**config.mk**
```make
export PLATFORM = asap7
export DESIGN_NAME = sub_arbiter
export DESIGN_NICKNAME = d
export VERILOG_FILES = /design/src/rtl/sub_arbiter_pkg.sv /design/src/rtl/rr_arbiter.sv /design/src/rtl/sub_arbiter.sv
export SDC_FILE = /design/constraint.sdc
export NUM_CORES = 1
export LEC_CHECK = 0
export ABC_AREA = 1
export BUFFER_PORTS_ARGS = -buffer_cell BUFx2_ASAP7_75t_R
export CORE_ASPECT_RATIO = 0.9
export CORE_MARGIN = 1
export CORE_UTILIZATION = 55
export CORNER = TC
export CTS_BUF_LIST = BUFx8_ASAP7_75t_R
export CTS_CLUSTER_DIAMETER = 25
export DETAILED_ROUTE_END_ITERATION = 8
export PLACE_DENSITY_LB_ADDON = 0.08
export RECOVER_POWER = 50
export REMOVE_ABC_BUFFERS = 1
export SLEW_MARGIN = 10
export SYNTH_ARGS = -nofsm -noshare
export SYNTH_HDL_FRONTEND = slang
export SYNTH_SLANG_ARGS = --single-unit
```
**constraint.sdc**
```tcl
# times in ps, capacitances in fF
create_clock -name clk -period 636 [get_ports clk]
set_input_delay 127.2 -clock clk [delete_from_list [all_inputs] [get_ports clk]]
set_output_delay 127.2 -clock clk [all_outputs]
set_load 5 [all_outputs]
```
**src/rtl/sub_arbiter_pkg.sv**
```systemverilog
// Shared types and the round-robin pick helper for the subtractor arbiter.
package sub_arbiter_pkg;

    localparam int MAX_REQ = 16;

    typedef enum logic [1:0] {
        IDLE  = 2'd0,
        ISSUE = 2'd1,
        RESP  = 2'd2
    } sub_arb_state_e;

    // Search starts one past the last grant and wraps modulo n; first hit wins.
    function automatic logic [MAX_REQ-1:0] rr_grant(
        input logic [MAX_REQ-1:0] req,
        input int                 last,
        input int                 n
    );
        logic [MAX_REQ-1:0] gnt;
        logic               found;
        int                 idx;
        gnt   = '0;
        found = 1'b0;
        for (int k = 1; k <= MAX_REQ; k++) begin
            idx = (last + k) % n;
            if (!found && (k <= n) && req[idx[3:0]]) begin
                gnt[idx[3:0]] = 1'b1;
                found         = 1'b1;
            end
        end
        return gnt;
    endfunction

endpackage

```
**src/rtl/rr_arbiter.sv**
```systemverilog
// Combinational round-robin pick: one-hot grant plus its index.
module rr_arbiter
    import sub_arbiter_pkg::*;
#(
    parameter int NUM_REQ = 4,
    parameter int IDX_W   = (NUM_REQ > 1) ? $clog2(NUM_REQ) : 1
) (
    input  logic [NUM_REQ-1:0] req,
    input  logic [IDX_W-1:0]   last_grant,
    output logic [NUM_REQ-1:0] grant,
    output logic [IDX_W-1:0]   grant_idx,
    output logic               grant_any
);

    logic [MAX_REQ-1:0] req_ext;
    logic [MAX_REQ-1:0] gnt_ext;

    always_comb begin
        req_ext                = '0;
        req_ext[NUM_REQ-1:0]   = req;
        gnt_ext                = rr_grant(req_ext, int'(last_grant), NUM_REQ);
        grant                  = gnt_ext[NUM_REQ-1:0];
        grant_any              = |gnt_ext;
        grant_idx              = '0;
        for (int i = 0; i < NUM_REQ; i++) begin
            if (grant[i]) grant_idx = IDX_W'(i);
        end
    end

endmodule

```
**src/rtl/sub_arbiter.sv**
```systemverilog
// Round-robin sequencer sharing one external subtractor among NUM_REQ requesters.
// Optional borrow output enabled by defining SUB_ARBITER_BORROW_EN.
module sub_arbiter
    import sub_arbiter_pkg::*;
#(
    parameter int OPERAND_WIDTH = 32,
    parameter int NUM_REQ       = 4
) (
    input  logic                             clk,
    input  logic                             rst,
    input  logic [NUM_REQ-1:0]               req_valid,
    output logic [NUM_REQ-1:0]               req_ready,
    input  logic [NUM_REQ*OPERAND_WIDTH-1:0] req_lhs,
    input  logic [NUM_REQ*OPERAND_WIDTH-1:0] req_rhs,
    output logic [NUM_REQ-1:0]               rsp_valid,
    input  logic [NUM_REQ-1:0]               rsp_ready,
    output logic [OPERAND_WIDTH-1:0]         rsp_result,
`ifdef SUB_ARBITER_BORROW_EN
    output logic                             rsp_borrow,
`endif
    output logic [OPERAND_WIDTH-1:0]         sub_lhs,
    output logic [OPERAND_WIDTH-1:0]         sub_rhs,
    input  logic [OPERAND_WIDTH-1:0]         sub_result
);

    localparam int IDX_W = (NUM_REQ > 1) ? $clog2(NUM_REQ) : 1;

    sub_arb_state_e           state_q, state_d;
    logic [IDX_W-1:0]         owner_q, owner_d;
    logic [IDX_W-1:0]         last_q, last_d;
    logic [OPERAND_WIDTH-1:0] lhs_q, lhs_d;
    logic [OPERAND_WIDTH-1:0] rhs_q, rhs_d;
    logic [OPERAND_WIDTH-1:0] res_q, res_d;
`ifdef SUB_ARBITER_BORROW_EN
    logic                     borrow_q, borrow_d;
`endif

    logic [NUM_REQ-1:0] grant;
    logic [IDX_W-1:0]   grant_idx;
    logic               grant_any;

    rr_arbiter #(
        .NUM_REQ (NUM_REQ),
        .IDX_W   (IDX_W)
    ) u_rr (
        .req        (req_valid),
        .last_grant (last_q),
        .grant      (grant),
        .grant_idx  (grant_idx),
        .grant_any  (grant_any)
    );

    always_comb begin
        state_d   = state_q;
        owner_d   = owner_q;
        last_d    = last_q;
        lhs_d     = lhs_q;
        rhs_d     = rhs_q;
        res_d     = res_q;
`ifdef SUB_ARBITER_BORROW_EN
        borrow_d  = borrow_q;
`endif
        req_ready = '0;
        unique case (state_q)
            IDLE: begin
                // Gated by rst so nothing is offered while reset is held.
                if (rst && grant_any) begin
                    req_ready = grant;
                    owner_d   = grant_idx;
                    last_d    = grant_idx;
                    state_d   = ISSUE;
                    for (int i = 0; i < NUM_REQ; i++) begin
                        if (grant[i]) begin
                            lhs_d = req_lhs[i*OPERAND_WIDTH +: OPERAND_WIDTH];
                            rhs_d = req_rhs[i*OPERAND_WIDTH +: OPERAND_WIDTH];
                        end
                    end
                end
            end
            ISSUE: begin
                res_d    = sub_result;
`ifdef SUB_ARBITER_BORROW_EN
                borrow_d = (lhs_q < rhs_q);
`endif
                state_d  = RESP;
            end
            RESP: begin
                if (rsp_ready[owner_q]) state_d = IDLE;
            end
            default: state_d = IDLE;
        endcase
    end

    always_ff @(posedge clk or negedge rst) begin
        if (!rst) begin
            state_q  <= IDLE;
            owner_q  <= '0;
            last_q   <= IDX_W'(NUM_REQ - 1);
            lhs_q    <= '0;
            rhs_q    <= '0;
            res_q    <= '0;
`ifdef SUB_ARBITER_BORROW_EN
            borrow_q <= 1'b0;
`endif
        end else begin
            state_q  <= state_d;
            owner_q  <= owner_d;
            last_q   <= last_d;
            lhs_q    <= lhs_d;
            rhs_q    <= rhs_d;
            res_q    <= res_d;
`ifdef SUB_ARBITER_BORROW_EN
            borrow_q <= borrow_d;
`endif
        end
    end

    assign rsp_valid  = (state_q == RESP) ? (NUM_REQ'(1) << owner_q) : '0;
    assign rsp_result = res_q;
    assign sub_lhs    = lhs_q;
    assign sub_rhs    = rhs_q;
`ifdef SUB_ARBITER_BORROW_EN
    assign rsp_borrow = borrow_q;
`endif

endmodule

```
[Word-level counts from Yosys, hierarchy flattened]
Cells that the tools add are included.
Word-level totals
  register bits: 102
  latch bits: 0
  memory bits (writable): 0
  ROM bits: 0
  input port bits: 298
  output and inout port bits: 104
  logic and storage cells: 94
  memories: 0
Cells by class
  add/subtract/negate cells: 4
  $mul: 0
  divide/modulo/power cells: 0
  $lt $le $gt $ge: 9
  eq/ne operators: 4
  shift-type cells: 1
  muxes and demuxes: 42
  bitwise logic cells: 7
  reduce and logical (&&, ||, !) cells: 21
Operators with widths (count)
  32-bit two-way mux: 8
  16-bit two-way mux: 4
  16-bit bitwise OR: 3
  4-bit by 5-bit less-than comparator with 1-bit output, second input constant: 4
  4-bit by 1-bit greater-or-equal comparator with 1-bit output, second input constant: 4
  16-bit OR reduction: 1
  1-bit two-way mux: 13
  1-bit binary-select mux with 3-bit select: 4
  1-bit demux with 3-bit select: 4
  4-bit two-way mux: 3
  1-bit logical AND: 8
  2-bit two-way mux: 4
  2-bit OR reduction: 4
  2-bit case mux with 3 select lines: 1
  2-bit by 1-bit adder with 2-bit output, second input constant: 2
  2-bit adder, second input constant: 2
  1-bit AND, first input constant: 4
  2-bit != test, second input constant: 2
  2-bit AND reduction: 2
  4-bit nonzero test: 1
  1-bit by 2-bit left shift with 4-bit output, first input constant: 1
  1-bit zero test: 3
  2-bit by 3-bit less-than comparator with 1-bit output, second input constant: 1
  3-bit AND reduction: 1
  4 further kinds: 4

[Longest topological paths before layout]
Gate-level depths: netlist of run 1.
  depth after elaboration: 19
  gate-level depth with buffers: 15
  mapped depth without buffers: 13

[By module]
Synthesis of run 1 repeated with hierarchy kept, for this count alone.
Unflattened totals
  cells, all modules: 1032
  area total of the unflattened synthesis: 130.054 sq um
Modules (own cells, without submodules)
  sub_arbiter: instances 1, cells each 961, area each 121.451 sq um, sequential area each 38.666 sq um
  rr_arbiter: instances 1, cells each 71, area each 8.602 sq um, sequential area each 0.000 sq um

[Least setup slack after synthesis of run 1]
No wires, ideal clock.
  path kind: input to output
  from: input req_valid[1]
  to: output req_ready[0]
  arrival time: 364.4 ps
  data required time: 508.8 ps
  setup slack: 144.4 ps
  cell stages on the path: 11
  cells stage by stage: INVx1 -> NOR2x1 -> NOR2x1 -> NAND2x2 -> NOR2x2 -> NAND3x1 -> NAND2x1 -> NOR2x1 -> AOI21x1 -> NOR2x1 -> NOR2x1
Between the ends
  word-level cells in the longest chain between the ends: 16
Ends and longest elaborated chain
  from (decl): line sub_arbiter.sv:11  | input logic [NUM_REQ-1:0] req_valid,
  1-bit binary-select mux with 3-bit select: line sub_arbiter_pkg.sv:25  | if (!found && (k <= n) && req[idx[3:0]]) begin
  1-bit two-way mux (not written as such): line sub_arbiter_pkg.sv:25
  1-bit two-way mux: line sub_arbiter_pkg.sv:25
  1-bit zero test: line sub_arbiter_pkg.sv:25
  1-bit logical AND: line sub_arbiter_pkg.sv:25
  1-bit two-way mux: line sub_arbiter_pkg.sv:25
  1-bit zero test: line sub_arbiter_pkg.sv:25
  1-bit logical AND: line sub_arbiter_pkg.sv:25
  1-bit two-way mux: line sub_arbiter_pkg.sv:25
  1-bit zero test: line sub_arbiter_pkg.sv:25
  1-bit logical AND: line sub_arbiter_pkg.sv:25
  16-bit two-way mux *: line sub_arbiter_pkg.sv:25
  16-bit OR reduction: line rr_arbiter.sv:23  | grant_any = |gnt_ext;
  1-bit logical AND: line sub_arbiter.sv:67  | if (rst && grant_any) begin
  4-bit two-way mux *: line sub_arbiter.sv:67
  4-bit two-way mux *: line sub_arbiter.sv:64  | unique case (state_q)
  to (decl): line sub_arbiter.sv:12  | output logic [NUM_REQ-1:0] req_ready,
Every way passes the cells marked *; elsewhere a longest branch is shown, timed or not. The select of a mux whose other input is x is not followed.

[Final worst setup path of run 1]
  from: register last_q[1]
  to: output req_ready[1]
Between the ends
  word-level cells in the longest chain between the ends: 19
Ends and longest elaborated chain
  from (decl): line sub_arbiter.sv:30  | logic [IDX_W-1:0] last_q, last_d;
  from (signal assigned): line sub_arbiter.sv:98  | last_q <= IDX_W'(NUM_REQ - 1);
  from (signal assigned): line sub_arbiter.sv:108  | last_q <= last_d;
  branches (longest 14 deep; another with 4-bit by 5-bit less-than comparator with 1-bit output)
  16-bit two-way mux *: line sub_arbiter_pkg.sv:25
  16-bit OR reduction: line rr_arbiter.sv:23
  1-bit logical AND: line sub_arbiter.sv:67
  4-bit two-way mux *: line sub_arbiter.sv:67
  4-bit two-way mux *: line sub_arbiter.sv:64
Every way passes the cells marked *. The select of a mux whose other input is x is not followed.

==> flow_summary.yaml, run 1 <==
status:
  status: "finished clean"
min_path:
  hp-start: "rsp_result[23]"
  worstHoldEndpoint: "rsp_result[23]"
  min_path_cells: 2
  min_path_type: "reg2reg"
routing:
  routed_wirelength_um: 3680
  first_pass_iters: 4
  num_vias: 11700
  detail_route.wl_per_cell_um: 2.20
  vias_per_cell: 7.00
  m4WireLength_um: 559
  wl_m3_um: 1640
  drtIter0Drc: 207
  drt-m2-wl_um: 1200
  ant_nets: 0
  drc: 0
pwr:
  vdd_drop_max_v: 0.00770
  finalPower_uw: 2300
  p_leak_uw: 0.116
  power_density_nw_per_um2: 13800
sta:
  clock.fmax_mhz: 1690
  relSlewSlack_pct: 14.1
  worst_pin_slew_ps: 275
  rsz0062_at_grt: "no"
  slew_viol_final: 0
  setup_viol: 0
  layout_min_cycle_time_ps: 590
  finalCritPeriodShare_pct: 92.8
  timing.hold.ws_ps: 68.9
  fin_skew_ps: 4.95
  tns_ps: 0
  finalHoldViolations: 0
clocking:
  numCtsBuffers: 9
  clock_sinks: 102
  cts_setup_buffers: 0
  cts-root-buf: "BUFx8"
  clk_pin_slew_worst_paths_ps: 22
  cts_tree: "done"
  postCtsHoldBufs: 0
  clk_path_buf_depth: 2
  cts_resized: 0
  clock_latency_ps: 58
  htree_levels: 3
synth:
  netlist_area_um2: 133
  ys_types: 21
  ys_ff_latch: 102
  yosysWarningCount: 1
  seq_area_frac_synth_pct: 29.1
  avgSynthCellArea_um2: 0.118
  syn_inst: 1124
final_layout:
  n_fill_cell: 1419
  area_growth_pct: 25.8
  seqCellArea_um2: 38.7
  n_antenna_cell: 0
  final_nets: 1859
  drive_above_1_share_pct: 28.7
  multiInputGateArea_um2: 75.7
setup_path:
  crit_arrival_ps: 463
  cp_max_fo: 6
  endpoint_kind: "output pin"
  worstRegToRegCells: 12
  r2r_end: "sub_lhs[6]"
  r2r-start: "last_q[1]"
  reg2reg_slack_ps: 144
  critical_path_class: "reg2out"
  worstSetupStartpointType: "flip-flop"
  cp_data_required_time_ps: 509
grt:
  grt.overflow.total: 0
  grt.total_usage_pct: 14.2
  grt_max_degree: 67
  grt_pass1_wl_um: 5680
  grt_pass1_vias: 10900
job:
  maxCapViolCount: 0
floorplanning:
  die_h_um: 16.7
  core_area_um2: 239
  die_w_um: 18.4
  io_pins: 402
  initial_core_util_pct: 55.7
  num_rows: 54
  die_area_um2: 308
place:
  place_congestion: 0.574
  place_hpwl_um: 2660
  portBuffers: 401
[synth_stat cells]
cell type	count	area, µm²
OAI21x1	200	23.3
INVx3	1	0.0729
NAND3x1	76	12.2
XOR2x1	1	0.175
NAND2x2	5	0.729
OR5x1	1	0.117
NAND2x1	25	2.19
DFFASRHQNx1	102	38.7
BUFx3	32	2.80
NOR2x2	2	0.292
NOR3x1	8	1.28
NOR2x1	22	1.92
OR3x1	64	5.60
TIEHIx1	1	0.0437
BUFx6f	3	0.437
AND2x2	1	0.0875
BUFx2	62	4.52
INVx1	245	10.7
AOI21x1	134	15.6
AND3x1	41	3.59
AO21x1	98	8.57
[report_power, final]
part	internal [µW]	total, µW	switching [µW]	leakage, µW
clock	54.8	130	75.3	0.00294
sequential	332	362	30.3	0.0174
combinational	637	1810	1170	0.0958
[flip-flops by register name, indices dropped and copies added, names as in the netlist]
name and cells:
state_q 2, last_q 2, owner_q 2, sub_rhs 32
sub_lhs 32, rsp_result 32
[placed cells by master, fill, tap and decap left out]
cell type / n
TIEHIx1: 102
NOR2x1: 22
INVx5: 1
BUFx10: 1
INVx4: 1
AND2x2: 1
CKINVDCx5p33: 2
BUFx8: 9
OR3x1: 64
OAI21x1: 200
INVx1: 243
XOR2x1: 1
AND3x1: 41
BUFx2: 404
CKINVDCx6p67: 1
AOI21x1: 134
NAND2x1: 25
INVx3: 1
NAND3x1: 76
DFFASRHQNx1: 102
NOR2x2: 2
NAND2x2: 5
NOR3x1: 8
BUFx6f: 7
AO21x1: 98
INVx2: 4
BUFx3: 10
OR5x1: 1
[layout make-up]
cell class	count	share of cell area (%)
repair buffers	422	18.9
flip-flops and latches	102	23.1
clock inverters	7	0.776
tie cells	102	2.67
well taps	108	1.88
multi-input cells	678	45.3
inverters	246	6.47
clock buffers	9	0.942
[worst max path at each step]
| stage | start | to | slack (ps) | depth (start not counted) |
|---|---|---|---|---|
| final | last_q[1] | req_ready[1] | 46 | 12 |
| after CTS | last_q[0] | req_ready[0] | 2 | 13 |
| after global placement | last_q[0] | req_ready[0] | 77 | 13 |
| after detailed placement | last_q[0] | req_ready[0] | 70 | 13 |
| after floorplan | last_q[1] | req_ready[0] | -840 | 10 |
| after global routing | last_q[1] | req_ready[0] | 24 | 12 |
[kinds of logic after synthesis]
kind of cell | count (synthesis) | synth area share [%]
AO/OA/AOI/OAI | 432 | 35.7
XOR/XNOR | 1 | 0.132
buffers and inverters | 343 | 13.9
flip-flops | 102 | 29.1
other | 1 | 0.0329
AND/OR/NAND/NOR | 245 | 21.1
[metrics by stage]
step / area, µm² / util, % / setup slack (ps) / cells
2_1_floorplan: 130 / - / -840 / 1128
3_3_place_gp: 164 / 68.8 / 76.8 / 1656
3_5_place_dp: 164 / 68.8 / 69.8 / 1656
4_1_cts: 167 / 70.0 / 1.70 / 1672
5_1_grt: 167 / 70.1 / 23.5 / 1674
6_report: 167 / 70.1 / 45.5 / 1674
[metal layers]
metal	vias to the layer above	GRT usage, %
M4	242	6.76
M2	6070	32.0
M7	-	0
M5	4	5.77
M1	4426	-
M6	2	0
M3	980	25.8
[worst max-delay path: stages, from the launching register on]
cell,delay (ps)
DFFASRHQNx1,84
INVx1,48
NAND3x1,33
NAND2x2,17
NOR2x2,19
INVx1,18
NAND3x1,27
NAND2x1,18
NOR2x1,24
AOI21x1,22
NOR2x1,39
NOR2x1,21
BUFx2,32
No activity file was read; power rests on OpenSTA's default activity.
==> run 2: changes to the inputs <==
--- a/config.mk
+++ b/config.mk
@@ -6,7 +6,6 @@
 export NUM_CORES = 1
 export LEC_CHECK = 0
 export ABC_AREA = 1
-export BUFFER_PORTS_ARGS = -buffer_cell BUFx2_ASAP7_75t_R
 export CORE_ASPECT_RATIO = 0.9
 export CORE_MARGIN = 1
 export CORE_UTILIZATION = 55
@@ -14,6 +13,7 @@
 export CTS_BUF_LIST = BUFx8_ASAP7_75t_R
 export CTS_CLUSTER_DIAMETER = 25
 export DETAILED_ROUTE_END_ITERATION = 8
+export DONT_BUFFER_PORTS = 1
 export PLACE_DENSITY_LB_ADDON = 0.08
 export RECOVER_POWER = 50
 export REMOVE_ABC_BUFFERS = 1
==> run 2 against run 1 <==
Compared with the run above:
- register-to-register slack got worse by 3 ps
- via count fell by 14%
- final cell count shrank 24%
- worst setup slack got worse by 2.8 ps
==> flow_summary.yaml, run 2 (synthesis gave the netlist of run 1 again) <==
setup_path:
  path_buf_inv: 3
  critPathLaunch: "last_q[0]"
  crit_arrival_ps: 466
  reg2reg_slack_ps: 141
  path_common_cell: "NOR2x1"
  endpoint: "req_ready[3]"
  r2r_end: "sub_rhs[24]"
  cp_data_required_time_ps: 509
  critical_path_class: "reg2out"
  cp_cell_sequence: "BUFx3, NOR2x1, NAND2x1, NAND2x2, NOR2x2, INVx1, NAND3x1, NAND2x1, NOR2x1, AOI21x1, NOR2x1, NOR2x1, BUFx3"
  cp.depth: 13
  cpMaxStageDelayCell: "DFFASRHQNx1"
  r2r-start: "last_q[0]"
  worstSetupStartpointType: "flip-flop"
  endpoint_kind: "output pin"
  worstRegToRegCells: 12
  cp_top_family: "simple AND/OR/NAND/NOR gates"
  cpPeakStageDelay_ps: 57
  cp_max_fo: 16
floorplanning:
  num_rows: 54
  io_pins: 402
  die_w_um: 18.4
  die_h_um: 16.7
  die_area_um2: 308
  core_area_um2: 239
  initial_core_util_pct: 55.7
routing:
  wl_m3_um: 1400
  drtIter0Drc: 217
  vias_per_cell: 7.94
  num_vias: 10100
  routed_wirelength_um: 3460
  detail_route.wl_per_cell_um: 2.72
  drc: 0
  drt-m2-wl_um: 1130
  m4WireLength_um: 581
  ant_nets: 0
  first_pass_iters: 4
sta:
  slew_viol_final: 0
  setup_viol: 0
  layout_min_cycle_time_ps: 593
  rsz0062_at_grt: "no"
  relSlewSlack_pct: 20.0
  worst_pin_slew_ps: 256
  timing.hold.ws_ps: 41.2
  finalHoldViolations: 0
  fin_skew_ps: 5.44
  finalCritPeriodShare_pct: 93.3
  clock.fmax_mhz: 1690
grt:
  grt_pass1_vias: 9229
  grt_max_degree: 104
  grt.overflow.total: 0
  grt.total_usage_pct: 13.2
  grt_pass1_wl_um: 5190
clocking:
  cts-root-buf: "BUFx8"
  cts_tree: "done"
  clk_pin_slew_worst_paths_ps: 24
  postCtsHoldBufs: 0
  clock_sinks: 102
  cts_setup_buffers: 0
  numCtsBuffers: 9
  htree_levels: 3
  clock_latency_ps: 59
  cts_resized: 0
  clk_path_buf_depth: 2
place:
  place_congestion: 0.576
  portBuffers: 0
  place_hpwl_um: 2430
final_layout:
  layout_commonest_cell: "INVx1"
  drive_above_1_share_pct: 4.20
  n_antenna_cell: 0
  final_nets: 1459
  final_cell_mix: "243 x INVx1, 200 x OAI21x1, 134 x AOI21x1"
  area_growth_pct: 4.08
job:
  maxCapViolCount: 0
status:
  status: "finished clean"
min_path:
  min_path_type: "in2async"
[run 2: cell types whose count changed in the layout (fill, tap and decap cells not counted), sizes merged]
cell  change
BUF     -400
[run 2: final cells by class]
| type | count | area, µm² |
|---|---|---|
| Fill cell | 1406 | 100 |
| Multi-Input combinational cell | 678 | 75.7 |
| Sequential cell | 102 | 38.7 |
| Inverter | 246 | 10.8 |
| Tie cell | 102 | 4.46 |
| Tap cell | 108 | 3.15 |
| Timing Repair Buffer | 22 | 2.39 |
| Clock inverter | 7 | 1.62 |
| Clock buffer | 9 | 1.57 |
[run 2: how the worst min path moves through the flow]
stage	from	end	slack, ps	cells after the start
after floorplan	owner_q[1]	state_q[1]	87	2
after global placement	owner_q[0]	state_q[1]	95	2
after detailed placement	owner_q[0]	state_q[1]	93	2
after CTS	rst	sub_lhs[19]	40	0
after global routing	rst	sub_lhs[19]	38	0
final	rst	sub_lhs[19]	41	0
[run 2: routing by layer]
metal  up-vias  global-route usage [%]
M6           4                       0
M1        3625                       -
M3         903                    21.7
M7           -                       0
M2        5296                    29.9
M4         277                    7.31
M5           8                    7.35
[run 2: per-stage QoR]
step | worst slack (ps) | cell area [µm²] | utilization [%] | cells | setup TNS [ps]
final | 42.8 | 138 | 58.0 | 1274 | 0
after global routing | 20.3 | 138 | 58.0 | 1274 | 0
after CTS | 28.6 | 138 | 58.0 | 1274 | 0
after detailed placement | 96.0 | 135 | 56.7 | 1258 | 0
after global placement | 101 | 135 | 56.7 | 1258 | 0
after floorplan | -840 | 130 | - | 1128 | -43778
[run 2: worst register-to-register path: cells and delay by family, from the launching register on]
kind                   cells  stage delay, ps
flip-flops                 1              58
AND/OR/NAND/NOR            6             150
AO/OA/AOI/OAI              3              92
buffers and inverters      3             176
Power of run 2 is left out: the tool's default activity adds up to more than one toggle a clock period on the data nets, which glitch-free logic cannot reach.
==> run 3: changes to the inputs <==
--- a/config.mk
+++ b/config.mk
@@ -16,7 +16,6 @@
 export DONT_BUFFER_PORTS = 1
 export PLACE_DENSITY_LB_ADDON = 0.08
 export RECOVER_POWER = 50
-export REMOVE_ABC_BUFFERS = 1
 export SLEW_MARGIN = 10
 export SYNTH_ARGS = -nofsm -noshare
 export SYNTH_HDL_FRONTEND = slang
==> run 3 against run 2 <==
Compared with the run above:
- utilization up 0.50 points
- worst hold slack gained 1.5 ps
- sequential share of layout area shrank 0.24 points
- flip-flop and latch count is the same
- final cell count increased by 0.63%
==> flow_summary.yaml, run 3 (synthesis gave the netlist of run 1 again) <==
status:
  status: "finished clean"
sta:
  relSlewSlack_pct: 12.2
  worst_pin_slew_ps: 281
  clock.fmax_mhz: 1710
  finalCritPeriodShare_pct: 91.8
  rsz0062_at_grt: "no"
  tns_ps: 0
  layout_min_cycle_time_ps: 584
  fin_skew_ps: 4.32
  slew_viol_final: 0
  setup_viol: 0
  finalHoldViolations: 0
floorplanning:
  core_area_um2: 239
  num_rows: 54
  initial_core_util_pct: 55.7
  die_area_um2: 308
  die_w_um: 18.4
  io_pins: 402
  die_h_um: 16.7
grt:
  grt_max_degree: 104
  grt_pass1_vias: 9286
  grt.overflow.total: 0
  grt.total_usage_pct: 13.0
  grt_pass1_wl_um: 5150
clocking:
  clock_latency_ps: 57
  clk_pin_slew_worst_paths_ps: 22
  cts_tree: "done"
  clock_sinks: 102
  numCtsBuffers: 9
  clk_path_buf_depth: 2
  cts-root-buf: "BUFx8"
  htree_levels: 3
routing:
  first_pass_iters: 4
  drc: 0
  detail_route.wl_per_cell_um: 2.65
  ant_nets: 0
  drtIter0Drc: 229
  routed_wirelength_um: 3400
  wl_m3_um: 1420
  num_vias: 10200
  vias_per_cell: 7.97
  drt-m2-wl_um: 1120
  m4WireLength_um: 518
setup_path:
  cpMaxStageDelayCell: "DFFASRHQNx1"
  cp_data_required_time_ps: 509
  path_buf_inv: 4
  cp_top_family: "simple AND/OR/NAND/NOR gates"
  reg2reg_slack_ps: 154
  critical_path_class: "reg2out"
  cp_max_fo: 65
  cpPeakStageDelay_ps: 61
  crit_arrival_ps: 457
  endpoint_kind: "output pin"
  cp_cell_sequence: "BUFx6f, BUFx3, NAND3x1, NAND2x1, NOR2x1, NAND2x2, NOR3x1, NOR3x1, BUFx6f, NOR2x1, BUFx3"
  worstSetupStartpointType: "flip-flop"
place:
  place_hpwl_um: 2390
  place_congestion: 0.565
  portBuffers: 0
final_layout:
  n_antenna_cell: 0
  final_nets: 1467
  final_cell_mix: "242 x INVx1, 200 x OAI21x1, 134 x AOI21x1"
  area_growth_pct: 4.97
  drive_above_1_share_pct: 4.94
  n_fill_cell: 1368
  layout_commonest_cell: "INVx1"
min_path:
  min_path_type: "in2async"
job:
  maxCapViolCount: 0
==> run 3: layout make-up <==
cell class,instances,area [µm²],share of cell area [%]
well taps,108,3.15,2.26
inverters,246,10.8,7.76
tie cells,102,4.46,3.20
flip-flops and latches,102,38.7,27.7
repair buffers,30,3.67,2.63
clock inverters,7,1.50,1.08
multi-input cells,678,75.7,54.2
clock buffers,9,1.57,1.13
==> run 3: path summary, 6_finish.rpt <==
check / startpoint / depth (start not counted) / end
setup / recovery: last_q[0] / 11 / req_ready[2]
hold / removal: rst / 0 / sub_rhs[26]
setup reg to reg: last_q[0] / 13 / sub_lhs[11]
hold reg to reg: rsp_result[29] / 2 / rsp_result[29]
max in group asynchronous: rst / 0 / last_q[0]
min in group clk: sub_result[31] / 2 / rsp_result[31]
==> run 3: metal layers <==
metal | vias to the layer above | part of all wire (%) | GRT usage [%]
M6 | 8 | 0.059 | 0
M4 | 268 | 15 | 6.35
M3 | 880 | 42 | 22.5
M5 | 10 | 10 | 7.03
M1 | 3643 | - | -
M2 | 5406 | 33 | 28.9
M7 | - | 0.088 | 0
==> run 3: per-stage QoR <==
stage	instance area, µm²	hold slack (ps)	setup WS, ps	cells	utilization (%)
finish	140	42.8	52.3	1282	58.5
floorplan	137	86.8	144	1225	-
global placement	135	94.9	71.4	1258	56.7
CTS	139	41.6	13.1	1278	58.2
detailed placement	135	94.9	68.1	1258	56.7
global route	140	39.2	30.2	1282	58.5
==> run 3: worst reg2reg max path, stage by stage, from the launching register on <==
cell         delay [ps]
DFFASRHQNx1          62
BUFx6f               28
BUFx3                29
NAND3x1              24
NAND2x1              14
NOR2x1               23
NAND2x2              22
NOR3x1               22
NOR3x1               25
BUFx10               39
BUFx24               45
OAI21x1              92
AOI21x1              21
OAI21x1              17
==> run 3: repair_timing <==
action                     4_1_cts  5_1_grt
pin swaps                        0        0
resized for setup                0        1
hold endpoints to repair         0        0
setup buffers                    4        3
setup endpoints to repair        1        2
hold buffers                     0        0
Power of run 3 is left out for the same reason.
